## config.mk

```make
export PLATFORM = asap7
export DESIGN_NAME = alu_seq
export DESIGN_NICKNAME = d
export VERILOG_FILES = /design/src/rtl/alu_seq.sv
export SDC_FILE = /design/constraint.sdc
export NUM_CORES = 1
export LEC_CHECK = 0
export ABC_AREA = 1
export BUFFER_PORTS_ARGS = -buffer_cell BUFx2_ASAP7_75t_R
export CAP_MARGIN = 10
export CORE_AREA = 1.5 1.5 16.2 12
export CORNER = BC
export CTS_CLUSTER_SIZE = 20
export DETAILED_ROUTE_END_ITERATION = 16
export DIE_AREA = 0 0 17.7 13.5
export GPL_TIMING_DRIVEN = 1
export HOLD_SLACK_MARGIN = 15.0
export PLACE_DENSITY = 0.9
export SYNTH_ARGS = -nofsm -noshare
export SYNTH_HDL_FRONTEND = slang
export SYNTH_SLANG_ARGS = --single-unit
```

## constraint.sdc

```tcl
# times in ps, capacitances in fF
create_clock -name clk -period 270 [get_ports clk]
set_clock_uncertainty 20 [all_clocks]
set_input_delay 54 -clock clk [delete_from_list [all_inputs] [get_ports clk]]
set_output_delay 54 -clock clk [all_outputs]
set_load 2 [all_outputs]
```

## src/rtl/alu_seq.sv

```systemverilog
// Wide-operand sequencer driving an 8-bit combinational ALU one byte per cycle.
// Latency: accepted start to done = NBYTES+1 cycles; unsupported op = 1 cycle.
// Backpressure: none; start is sampled only in IDLE and is dropped (not queued) while busy.
module alu_seq #(
  parameter int NBYTES = 4
) (
  input  logic                  clk,
  input  logic                  rst_n,
  input  logic                  start,
  input  logic [3:0]            op,
  input  logic [8*NBYTES-1:0]   a_in,
  input  logic [8*NBYTES-1:0]   b_in,
  input  logic                  cin,
  output logic                  busy,
  output logic                  done,
  output logic                  error,
  output logic [8*NBYTES-1:0]   result,
  output logic                  cout,
  output logic                  zero,
  output logic                  pari,
  output logic [3:0]            alu_cmd,
  output logic [7:0]            alu_inA,
  output logic [7:0]            alu_inB,
  output logic                  alu_sc_i,
  input  logic [7:0]            alu_rslt,
  input  logic                  alu_sc_o
);

  localparam int KW = (NBYTES > 1) ? $clog2(NBYTES) : 1;
  localparam logic [KW-1:0] K_LAST = KW'(NBYTES - 1);
  localparam logic [KW-1:0] K_ONE  = KW'(1);

  localparam logic [3:0] OP_ADD  = 4'b0000;
  localparam logic [3:0] OP_LSH  = 4'b0001;
  localparam logic [3:0] OP_RSH  = 4'b0010;
  localparam logic [3:0] OP_ADDI = 4'b0111;
  localparam logic [3:0] OP_NOP  = 4'b1111;

  typedef enum logic [1:0] {
    S_IDLE = 2'd0,
    S_RUN  = 2'd1,
    S_DONE = 2'd2
  } state_t;

  // Supported commands: every code with the MSB clear, plus NOP.
  function automatic logic op_supported(input logic [3:0] o);
    return (o[3] == 1'b0) || (o == OP_NOP);
  endfunction

  // Commands whose carry/shift bit ripples from one byte into the next.
  function automatic logic op_chained(input logic [3:0] o);
    return (o == OP_ADD) || (o == OP_ADDI) || (o == OP_LSH) || (o == OP_RSH);
  endfunction

  state_t                   state_q, state_d;
  logic [3:0]               op_q, op_d;
  logic [NBYTES-1:0][7:0]   a_q, a_d;
  logic [NBYTES-1:0][7:0]   b_q, b_d;
  logic [NBYTES-1:0][7:0]   result_q, result_d;
  logic [KW-1:0]            k_q, k_d;
  logic [KW-1:0]            cnt_q, cnt_d;
  logic                     sc_q, sc_d;
  logic                     cout_q, cout_d;
  logic                     err_q, err_d;

  // Next-state logic: accept requests in IDLE, walk the bytes in RUN, pulse in DONE.
  always_comb begin
    state_d  = state_q;
    op_d     = op_q;
    a_d      = a_q;
    b_d      = b_q;
    result_d = result_q;
    k_d      = k_q;
    cnt_d    = cnt_q;
    sc_d     = sc_q;
    cout_d   = cout_q;
    err_d    = err_q;

    unique case (state_q)
      S_IDLE: begin
        if (start) begin
          result_d = '0;
          cout_d   = 1'b0;
          if (op_supported(op)) begin
            op_d    = op;
            a_d     = a_in;
            b_d     = b_in;
            sc_d    = cin;
            cnt_d   = '0;
            k_d     = (op == OP_RSH) ? K_LAST : '0;
            err_d   = 1'b0;
            state_d = S_RUN;
          end else begin
            err_d   = 1'b1;
            state_d = S_DONE;
          end
        end
      end

      S_RUN: begin
        // The ALU is combinational, so this edge captures the byte issued this cycle.
        result_d[k_q] = alu_rslt;
        sc_d          = alu_sc_o;
        cnt_d         = cnt_q + K_ONE;
        k_d           = (op_q == OP_RSH) ? (k_q - K_ONE) : (k_q + K_ONE);
        if (cnt_q == K_LAST) begin
          cout_d  = op_chained(op_q) ? alu_sc_o : 1'b0;
          state_d = S_DONE;
        end
      end

      S_DONE: begin
        err_d   = 1'b0;
        state_d = S_IDLE;
      end

      default: begin
        state_d = S_IDLE;
      end
    endcase
  end

  // State and datapath registers; reset aborts any request in flight.
  always_ff @(posedge clk or negedge rst_n) begin
    if (!rst_n) begin
      state_q  <= S_IDLE;
      op_q     <= 4'b0000;
      a_q      <= '0;
      b_q      <= '0;
      result_q <= '0;
      k_q      <= '0;
      cnt_q    <= '0;
      sc_q     <= 1'b0;
      cout_q   <= 1'b0;
      err_q    <= 1'b0;
    end else begin
      state_q  <= state_d;
      op_q     <= op_d;
      a_q      <= a_d;
      b_q      <= b_d;
      result_q <= result_d;
      k_q      <= k_d;
      cnt_q    <= cnt_d;
      sc_q     <= sc_d;
      cout_q   <= cout_d;
      err_q    <= err_d;
    end
  end

  // Byte ALU drive: idle pattern outside RUN, selected operand bytes during RUN.
  always_comb begin
    alu_cmd  = 4'b1111;
    alu_inA  = 8'h00;
    alu_inB  = 8'h00;
    alu_sc_i = 1'b0;
    if (state_q == S_RUN) begin
      alu_cmd  = op_q;
      alu_inA  = a_q[k_q];
      alu_inB  = b_q[k_q];
      alu_sc_i = op_chained(op_q) ? sc_q : 1'b0;
    end
  end

  assign busy   = (state_q != S_IDLE);
  assign done   = (state_q == S_DONE);
  assign error  = done & err_q;
  assign result = result_q;
  assign cout   = cout_q;
  // Flags follow the held result, so they stay valid until the next accepted start.
  assign zero   = ~|result_q;
  assign pari   = ^result_q;

endmodule
```

; ---- Word level (Yosys, flattened, before mapping)
; Cells that the tools add are included.
[classes]
addsub = 3
n_lt_le_gt_ge = 2
n_eq_ne = 11
muxes = 36
bitwise_logic = 2
reduce_logical = 19
[op_table]
columns = cell, n
row1 = case mux 32 bit (2 select lines), 1
row2 = 2-to-1 mux 8 bit, 5
row3 = binary-select mux 8 bit (select 2 bit), 2
row4 = bitwise mux 32 bit, 1
row5 = 2-to-1 mux 32 bit, 1
row6 = OR reduction 32 bit, 1
row7 = XOR reduction 32 bit, 1
row8 = 2-to-1 mux 2 bit, 9
row9 = demux 8 bit (select 2 bit), 1
row10 = case mux 2 bit (2 select lines), 3
row11 = 2-to-1 mux 1 bit, 9
row12 = AND reduction 3 bit, 3
row13 = == test 4 x 2 -> 1 bit (second input constant), 2
row14 = inequality test 2 bit (second input constant), 3
row15 = case mux 1 bit (2 select lines), 3
row16 = AND reduction 2 bit, 3
row17 = nonzero test 2 bit, 3
row18 = adder 2 x 1 -> 2 bit (second input constant), 2
row19 = == test 2 bit (second input constant), 2
row20 = == test 4 x 1 -> 1 bit (second input constant), 1
row21 = == test 4 x 3 -> 1 bit (second input constant), 1
row22 = == test 4 bit (second input constant), 1
row23 = zero test 4 bit, 1
row24 = logical OR 1 bit, 4
row25 = 10 further kinds, 10
[word_totals]
ff_bits = 109
in_bits = 81
out_inout_bits = 59
word_cells = 92

; ---- Logic depth before layout (Yosys ltp)
; Gate-level depths: netlist (run 1).
[logic_depth]
ltp_word = 7
ltp_mapped = 8
mapped_depth_nobuf = 7

; ---- Worst setup path before layout (run 1)
; Ideal clock, no wire load.
[synth_timing]
kind = reg-to-output
start = reg state_q[0]
end = out alu_inA[0]
arrival_ps = 161.7
required_ps = 196.0
path_slack_ps = 34.3
stages_incl_launch_ff = 7
path_buffers = 2
path_cell_list = DFFASRHQNx1 -> INVx2 -> NAND2x2 -> INVx2 -> BUFx3 -> BUFx2 -> OA21x2
[synth_between]
elab_chain_len = 2
[synth_lines]
columns = element, line_no
row1 = "start, declared", 55  ; state_t state_q, state_d;
row2 = "start signal, assigned", 137  ; state_q <= state_d;
row3 = == test 2 x 1 -> 1 bit, 156  ; if (state_q == S_RUN) begin
row4 = 2-to-1 mux 8 bit, 156
row5 = "end, declared", 22  ; output logic [7:0] alu_inA,
; No other way between the ends.

; ---- Worst setup path after layout (run 1)
[layout_timing]
start = reg result_q (netlist bit result[18])
end = out pari
[layout_between]
elab_chain_len = 1
[layout_lines]
columns = element, line_no
row1 = "start, declared", 59  ; logic [NBYTES-1:0][7:0] result_q, result_d;
row2 = "start signal, assigned", 141  ; result_q <= result_d;
row3 = XOR reduction 32 bit, 171  ; assign pari = ^result_q;
row4 = "end, declared", 20  ; output logic pari,
; No other way between the ends.

==> reports/metrics.yaml, run 1 <==
worst_setup_path:
  slowest_stage: "DFFASRHQNx1"
  start_kind: "flop"
  worstSetupEndpointType: "output port"
  crit_required_ps: 196
  path_cells: "XOR2x1 -> XOR2x2 -> XOR2x2 -> XOR2x2 -> XOR2x1 -> BUFx3"
  crit_top_cell: "XOR2x2"
  path_buf_inv: 1
  path_delay_family: "XOR/XNOR gates"
  cp.arrival_ps: 232
  slowest_delay_ps: 53
  crit_type: "reg2out"
  worst-path-max-fanout: 3
final_layout:
  drive_gt1_share_pct: 42.9
  num_antenna_cells: 0
  finish.instance_area_um2: 115
  syn_to_final_growth_pct: 38.1
  final_util_pct: 76.0
  fin_nets: 1065
yosys:
  synthCells: 577
  yosysWarnings: 1
  ys_seq_area_share_pct: 49.8
  synth_ff_type: "DFFASRHQNx1"
  async_flop_share_pct: 100
  syn_area_um2: 82.9
  ys_top_cells_by_count: "INVx1 (114), DFFASRHQNx1 (109), AND3x1 (70)"
  yosysMostFrequentCell: "INVx1"
  synth.area.top_cells: "DFFASRHQNx1 (50%), AND3x1 (7.4%), AO21x1 (7.2%)"
  ys_types: 32
  avgSynthCellArea_um2: 0.144
  yosysTopAreaCell: "DFFASRHQNx1"
  synth_top_cell_area_share_pct: 49.8
  ys_seq_elements: 109
global_route:
  grt_max_degree: 71
  grt.total_usage_pct: 11.2
  grt_pass1_wl_um: 3450
  first_global_vias: 6772
  grt-ovfl-total: 0
drt:
  drt-pass1-iter-count: 6
  ant_nets: 0
  wl_m4_um: 349
  wl_m3_um: 1130
  wl_m2_um: 674
  drtIter0Drc: 219
  wl_per_cell_um: 2.13
  remaining_drc_errors: 0
  wl_um: 2270
  via_per_inst: 6.91
  vias: 7360
floorplan:
  io_pins: 140
  fp.coreArea_um2: 151
  die_h_um: 13.5
  initial_core_util_pct: 55.0
  die-area_um2: 239
  rows: 38
  die_width_um: 17.7
status:
  outcome: "complete, but fails checks"
  violations: "negative setup slack"
clocking:
  cts_tree: "done"
  clk_latency_ps: 51
  htree_num_levels: 3
  clockRootBuffer: "BUFx4"
  cts.clk_slew.worst_paths_ps: 23
  cts_buffers: 9
  cts_sinks: 109
  cts.path.max_buffers: 2
sta:
  final_hold_viol_count: 0
  rsz0062_at_grt: "true"
  setup_ws_ps: -36.1
  finalCritPeriodShare_pct: 113
  fin_crit_ps: 306
  setup_viol: 18
  slew_viol_final: 0
  fmax_ghz: 3.27
  tightest_slew_ps: 126
  max_slew_margin_pct: 60.7
placement:
  routabilityCongestion: 0.568
  place_area_um2: 98.5
  dp_hpwl_um: 1400
  numPortBuffers: 139
power_and_ir_drop:
  p_leak_uw: 0.0571
  peakVddDrop_mv: 32.0
  pwr_density_cell_nw_per_um2: 36000
job:
  maxCapViolations: 0
min_path:
  worstHoldPathType: "in2reg"
[per-stage QoR]
stage | setup TNS (ps) | std cells | power (µW) | hold slack [ps] | setup WS [ps]
after detailed placement | 0 | 876 | 3510 | 26.8 | 17.7
after global placement | 0 | 876 | 3490 | 25.6 | 17.8
after CTS | -97.4 | 1060 | 4050 | 15.0 | -37.2
final | -119 | 1065 | 4120 | 18.5 | -36.1
after global routing | -248 | 1065 | 4250 | 16.0 | -44.0
after floorplan | 0 | 685 | 3020 | 17.1 | 34.3
[final cells by class]
type | count | area (µm²)
sequential | 109 | 41.3
fill | 625 | 36.1
multi-input combinational | 313 | 34.0
timing repair buffer | 324 | 25.2
inverter | 118 | 5.32
tie | 109 | 4.77
tap | 76 | 2.22
clock buffer | 11 | 1.22
clock inverter | 5 | 0.496
[repair_timing]
item / in CTS / in global routing
setup buffers: 11 / 2
endpoints found under the hold margin: 115 / 2
pin swaps: 17 / 23
hold buffers: 154 / 2
endpoints found under the setup margin: 21 / 20
gates cloned: 3 / 1
gates resized for setup: 39 / 20
[state kept, by name (all words and copies together), names as in the netlist]
name     count
a_q         32
b_q         32
result      32
op_q         4
cnt_q        2
k_q          2
state_q      2
cout         1
err_q        1
sc_q         1
[cells by family after synthesis]
family / count (synthesis) / share of synthesized area (%)
other cells: 1 / 0.0527
simple gates: 111 / 12.4
flops: 109 / 49.8
xor+xnor: 31 / 6.15
buf+inv: 155 / 9.98
compound gates: 170 / 21.6
[power by group]
| part | internal, µW | total (µW) | switching [µW] |
|---|---|---|---|
| clock network | 125 | 337 | 212 |
| registers | 1020 | 1190 | 175 |
| logic | 1410 | 2600 | 1180 |
| total | 2550 | 4120 | 1570 |
[worst reg2reg max path, delay by kind of cell, from the launching register on]
family | cells | stage delay, ps
AO/OA/AOI/OAI | 2 | 101
flip-flops | 1 | 53
buffers and inverters | 2 | 50
AND/OR/NAND/NOR | 1 | 18
[cells in the final DEF (no fill, tap or decap), types with 3 or more instances in the layout]
cell | synthesis | routed
AO22x2 | 0 | 16
NOR2x1 | 5 | 3
AND4x1 | 9 | 9
BUFx4 | 0 | 9
AO22x1 | 32 | 16
OA21x2 | 20 | 20
BUFx6f | 3 | 16
TIEHIx1 | 1 | 109
BUFx3 | 5 | 31
AO32x1 | 33 | 33
XOR2x1 | 9 | 9
AND3x1 | 70 | 70
BUFx2 | 28 | 278
XOR2x2 | 22 | 22
DFFASRHQNx1 | 109 | 109
INVx1 | 114 | 113
AO21x1 | 68 | 68
INVx4 | 0 | 3
AOI21x1 | 3 | 3
AO21x2 | 10 | 10
NAND2x1 | 14 | 14
INVx5 | 0 | 4
[layer usage]
layer	share of wire (%)	GRT usage (%)	vias up
M7	0	0	-
M6	0	0	0
M5	5.3	4.00	0
M4	15	2.90	121
M3	50	23.3	746
M2	30	24.7	3854
M1	-	-	2639
[path summary, 6_finish.rpt]
| kind | from | to | slack [ps] | cells after the start |
|---|---|---|---|---|
| max reg2reg | state_q[1] | result[25] | 15 | 5 |
| max | result[18] | pari | -36 | 6 |
| min reg2reg | b_q[7] | b_q[7] | 28 | 2 |
| min in group asynchronous | rst_n | b_q[30] | 20 | 4 |
| min | op[3] | op_q[3] | 19 | 4 |
| max in group asynchronous | rst_n | result[15] | 173 | 4 |
Note: power is estimated with default switching activity, not from simulation.
==> run 2: changes to the inputs <==
SETUP_SLACK_MARGIN = 15.0   (was not set)
==> run 2 against run 1 <==
  * The flow still finishes with violations (negative setup slack)
  * Final area is 0.79% higher
  * Worst hold slack better by 0.27 ps
  * Clock power hardly changed
  * Global-route usage is 0.092 points higher
  * Non-clock buffer count is 5 higher
  * Wire length is 1.9% higher
  * Critical endpoint unchanged
  * Largest cell class unchanged
==> reports/metrics.yaml, run 2 (synthesized netlist as in run 1, its figures left out) <==
final_layout:
  num_antenna_cells: 0
  fin_nets: 1071
  drive_gt1_share_pct: 43.6
  fill_cells: 613
  mostFrequentLayoutCell: "BUFx2"
  syn_to_final_growth_pct: 39.2
  fin_cells: 1071
  mostFrequentLayoutCells: "BUFx2 (277), INVx1 (111), DFFASRHQNx1 (109), TIEHIx1 (109), AND3x1 (70)"
  finish.instance_area_um2: 115
sta:
  finalCritPeriodShare_pct: 113
  setup_viol: 17
  final_hold_viol_count: 0
  fin_crit_ps: 306
  max_slew_margin_pct: 61.8
  tightest_slew_ps: 122
  setup_ws_ps: -36.2
  fmax_ghz: 3.27
  rsz0062_at_grt: "true"
  slew_viol_final: 0
min_path:
  holdPathEnd: "op_q[3]"
  worstHoldPathType: "in2reg"
  min_from: "op[3]"
  hold_path_depth: 4
drt:
  wl_um: 2320
  remaining_drc_errors: 0
  drtIter0Drc: 223
  wl_per_cell_um: 2.16
  ant_nets: 0
  vias: 7425
  drt-pass1-iter-count: 4
  via_per_inst: 6.93
clocking:
  clockRootBuffer: "BUFx4"
  clk_latency_ps: 51
  cts_tree: "done"
  htree_num_levels: 3
  cts.path.max_buffers: 2
  cts_sinks: 109
  cts.clk_slew.worst_paths_ps: 23
  cts_buffers: 9
worst_setup_path:
  crit_required_ps: 196
  cp.arrival_ps: 232
  r2r-end: "result[25]"
  start_kind: "flop"
  reg2reg_setup_slack_ps: 17
  worst-path-max-fanout: 3
  worstSetupEndpointType: "output port"
  ff2ff_path_depth: 5
  r2r_start: "state_q[1]"
  crit_type: "reg2out"
global_route:
  grt_max_degree: 71
  first_global_vias: 6780
  grt-ovfl-total: 0
  grt_pass1_wl_um: 3470
  grt.total_usage_pct: 11.3
placement:
  preCtsSetupSlack_ps: 17.7
  place_area_um2: 98.5
  place_inst: 876
  routabilityCongestion: 0.568
  numPortBuffers: 139
  dp_hpwl_um: 1400
floorplan:
  die_width_um: 17.7
  initial_core_util_pct: 55.0
  die_h_um: 13.5
  die-area_um2: 239
  fp.coreArea_um2: 151
  rows: 38
  io_pins: 140
power_and_ir_drop:
  peakVddDrop_mv: 31.9
  pwr_density_cell_nw_per_um2: 36200
  p_leak_uw: 0.0579
job:
  maxCapViolations: 0
status:
  violations: "negative setup slack"
  outcome: "complete, but fails checks"
-- run 2: cell count changes in the layout (fill, tap and decap cells not counted) --
cell / change
NAND2x2: +1
BUFx6f: +2
NOR3x2: +1
INVx1: -2
INVx2: +2
NAND2x1: -1
BUFx3: +4
NOR3x1: -1
BUFx2: -1
INVx6: +1
-- run 2: how the worst max path moves through the flow --
stage	end	depth (start not counted)	startpoint
after global placement	pari	6	result[7]
after CTS	pari	6	result[7]
after detailed placement	pari	6	result[19]
after floorplan	alu_inA[0]	6	state_q[0]
after global routing	pari	6	result[25]
final	pari	6	result[18]
-- run 2: critical path, cell delays in order, from the launching register on --
cell	delay, ps
DFFASRHQNx1	53
XOR2x1	24
XOR2x2	26
XOR2x2	24
XOR2x2	25
XOR2x1	16
BUFx3	15
-- run 2: repair_timing --
item | CTS | global route
hold buffers | 154 | 2
gates resized for setup | 41 | 28
pin swaps | 17 | 25
setup buffers | 13 | 5
endpoints found under the hold margin | 115 | 2
setup endpoints to repair | 23 | 23
cloned | 3 | 2
-- run 2: stage by stage --
stage | util (%) | hold slack, ps | TNS, ps | total power, µW
global route | 76.6 | 16.0 | -248 | 4300
global placement | 65.3 | 25.6 | 0 | 3490
detailed placement | 65.3 | 26.8 | 0 | 3510
floorplan | - | 17.1 | 0 | 3020
CTS | 75.6 | 15.0 | -96.6 | 4060
finish | 76.6 | 18.8 | -115 | 4180
-- run 2: where the power goes --
part           internal [µW]  total, µW  switching [µW]
sequential              1020       1190             176
clock                    125        338             213
combinational           1440       2650            1210
-- run 2: layer usage --
metal  global-route usage [%]  vias up  wire, µm
M1                          -     2650         -
M2                       24.9     3917       692
M3                       23.5      746      1160
M4                       2.94      112       348
M5                       3.87        0       113
M6                          0        0         0
M7                          0        -         0
-- run 2: layout make-up --
| type | instances | area [µm²] | share of cell area [%] |
|---|---|---|---|
| Sequential cell | 109 | 41.3 | 35.8 |
| Multi-Input combinational cell | 313 | 34.2 | 29.6 |
| Timing Repair Buffer | 329 | 25.8 | 22.4 |
| Tie cell | 109 | 4.77 | 4.13 |
| Clock buffer | 11 | 1.22 | 1.06 |
| Tap cell | 76 | 2.22 | 1.92 |
| Clock inverter | 5 | 0.496 | 0.429 |
| Timing Repair inverter | 1 | 0.0875 | 0.0758 |
| Inverter | 118 | 5.38 | 4.66 |
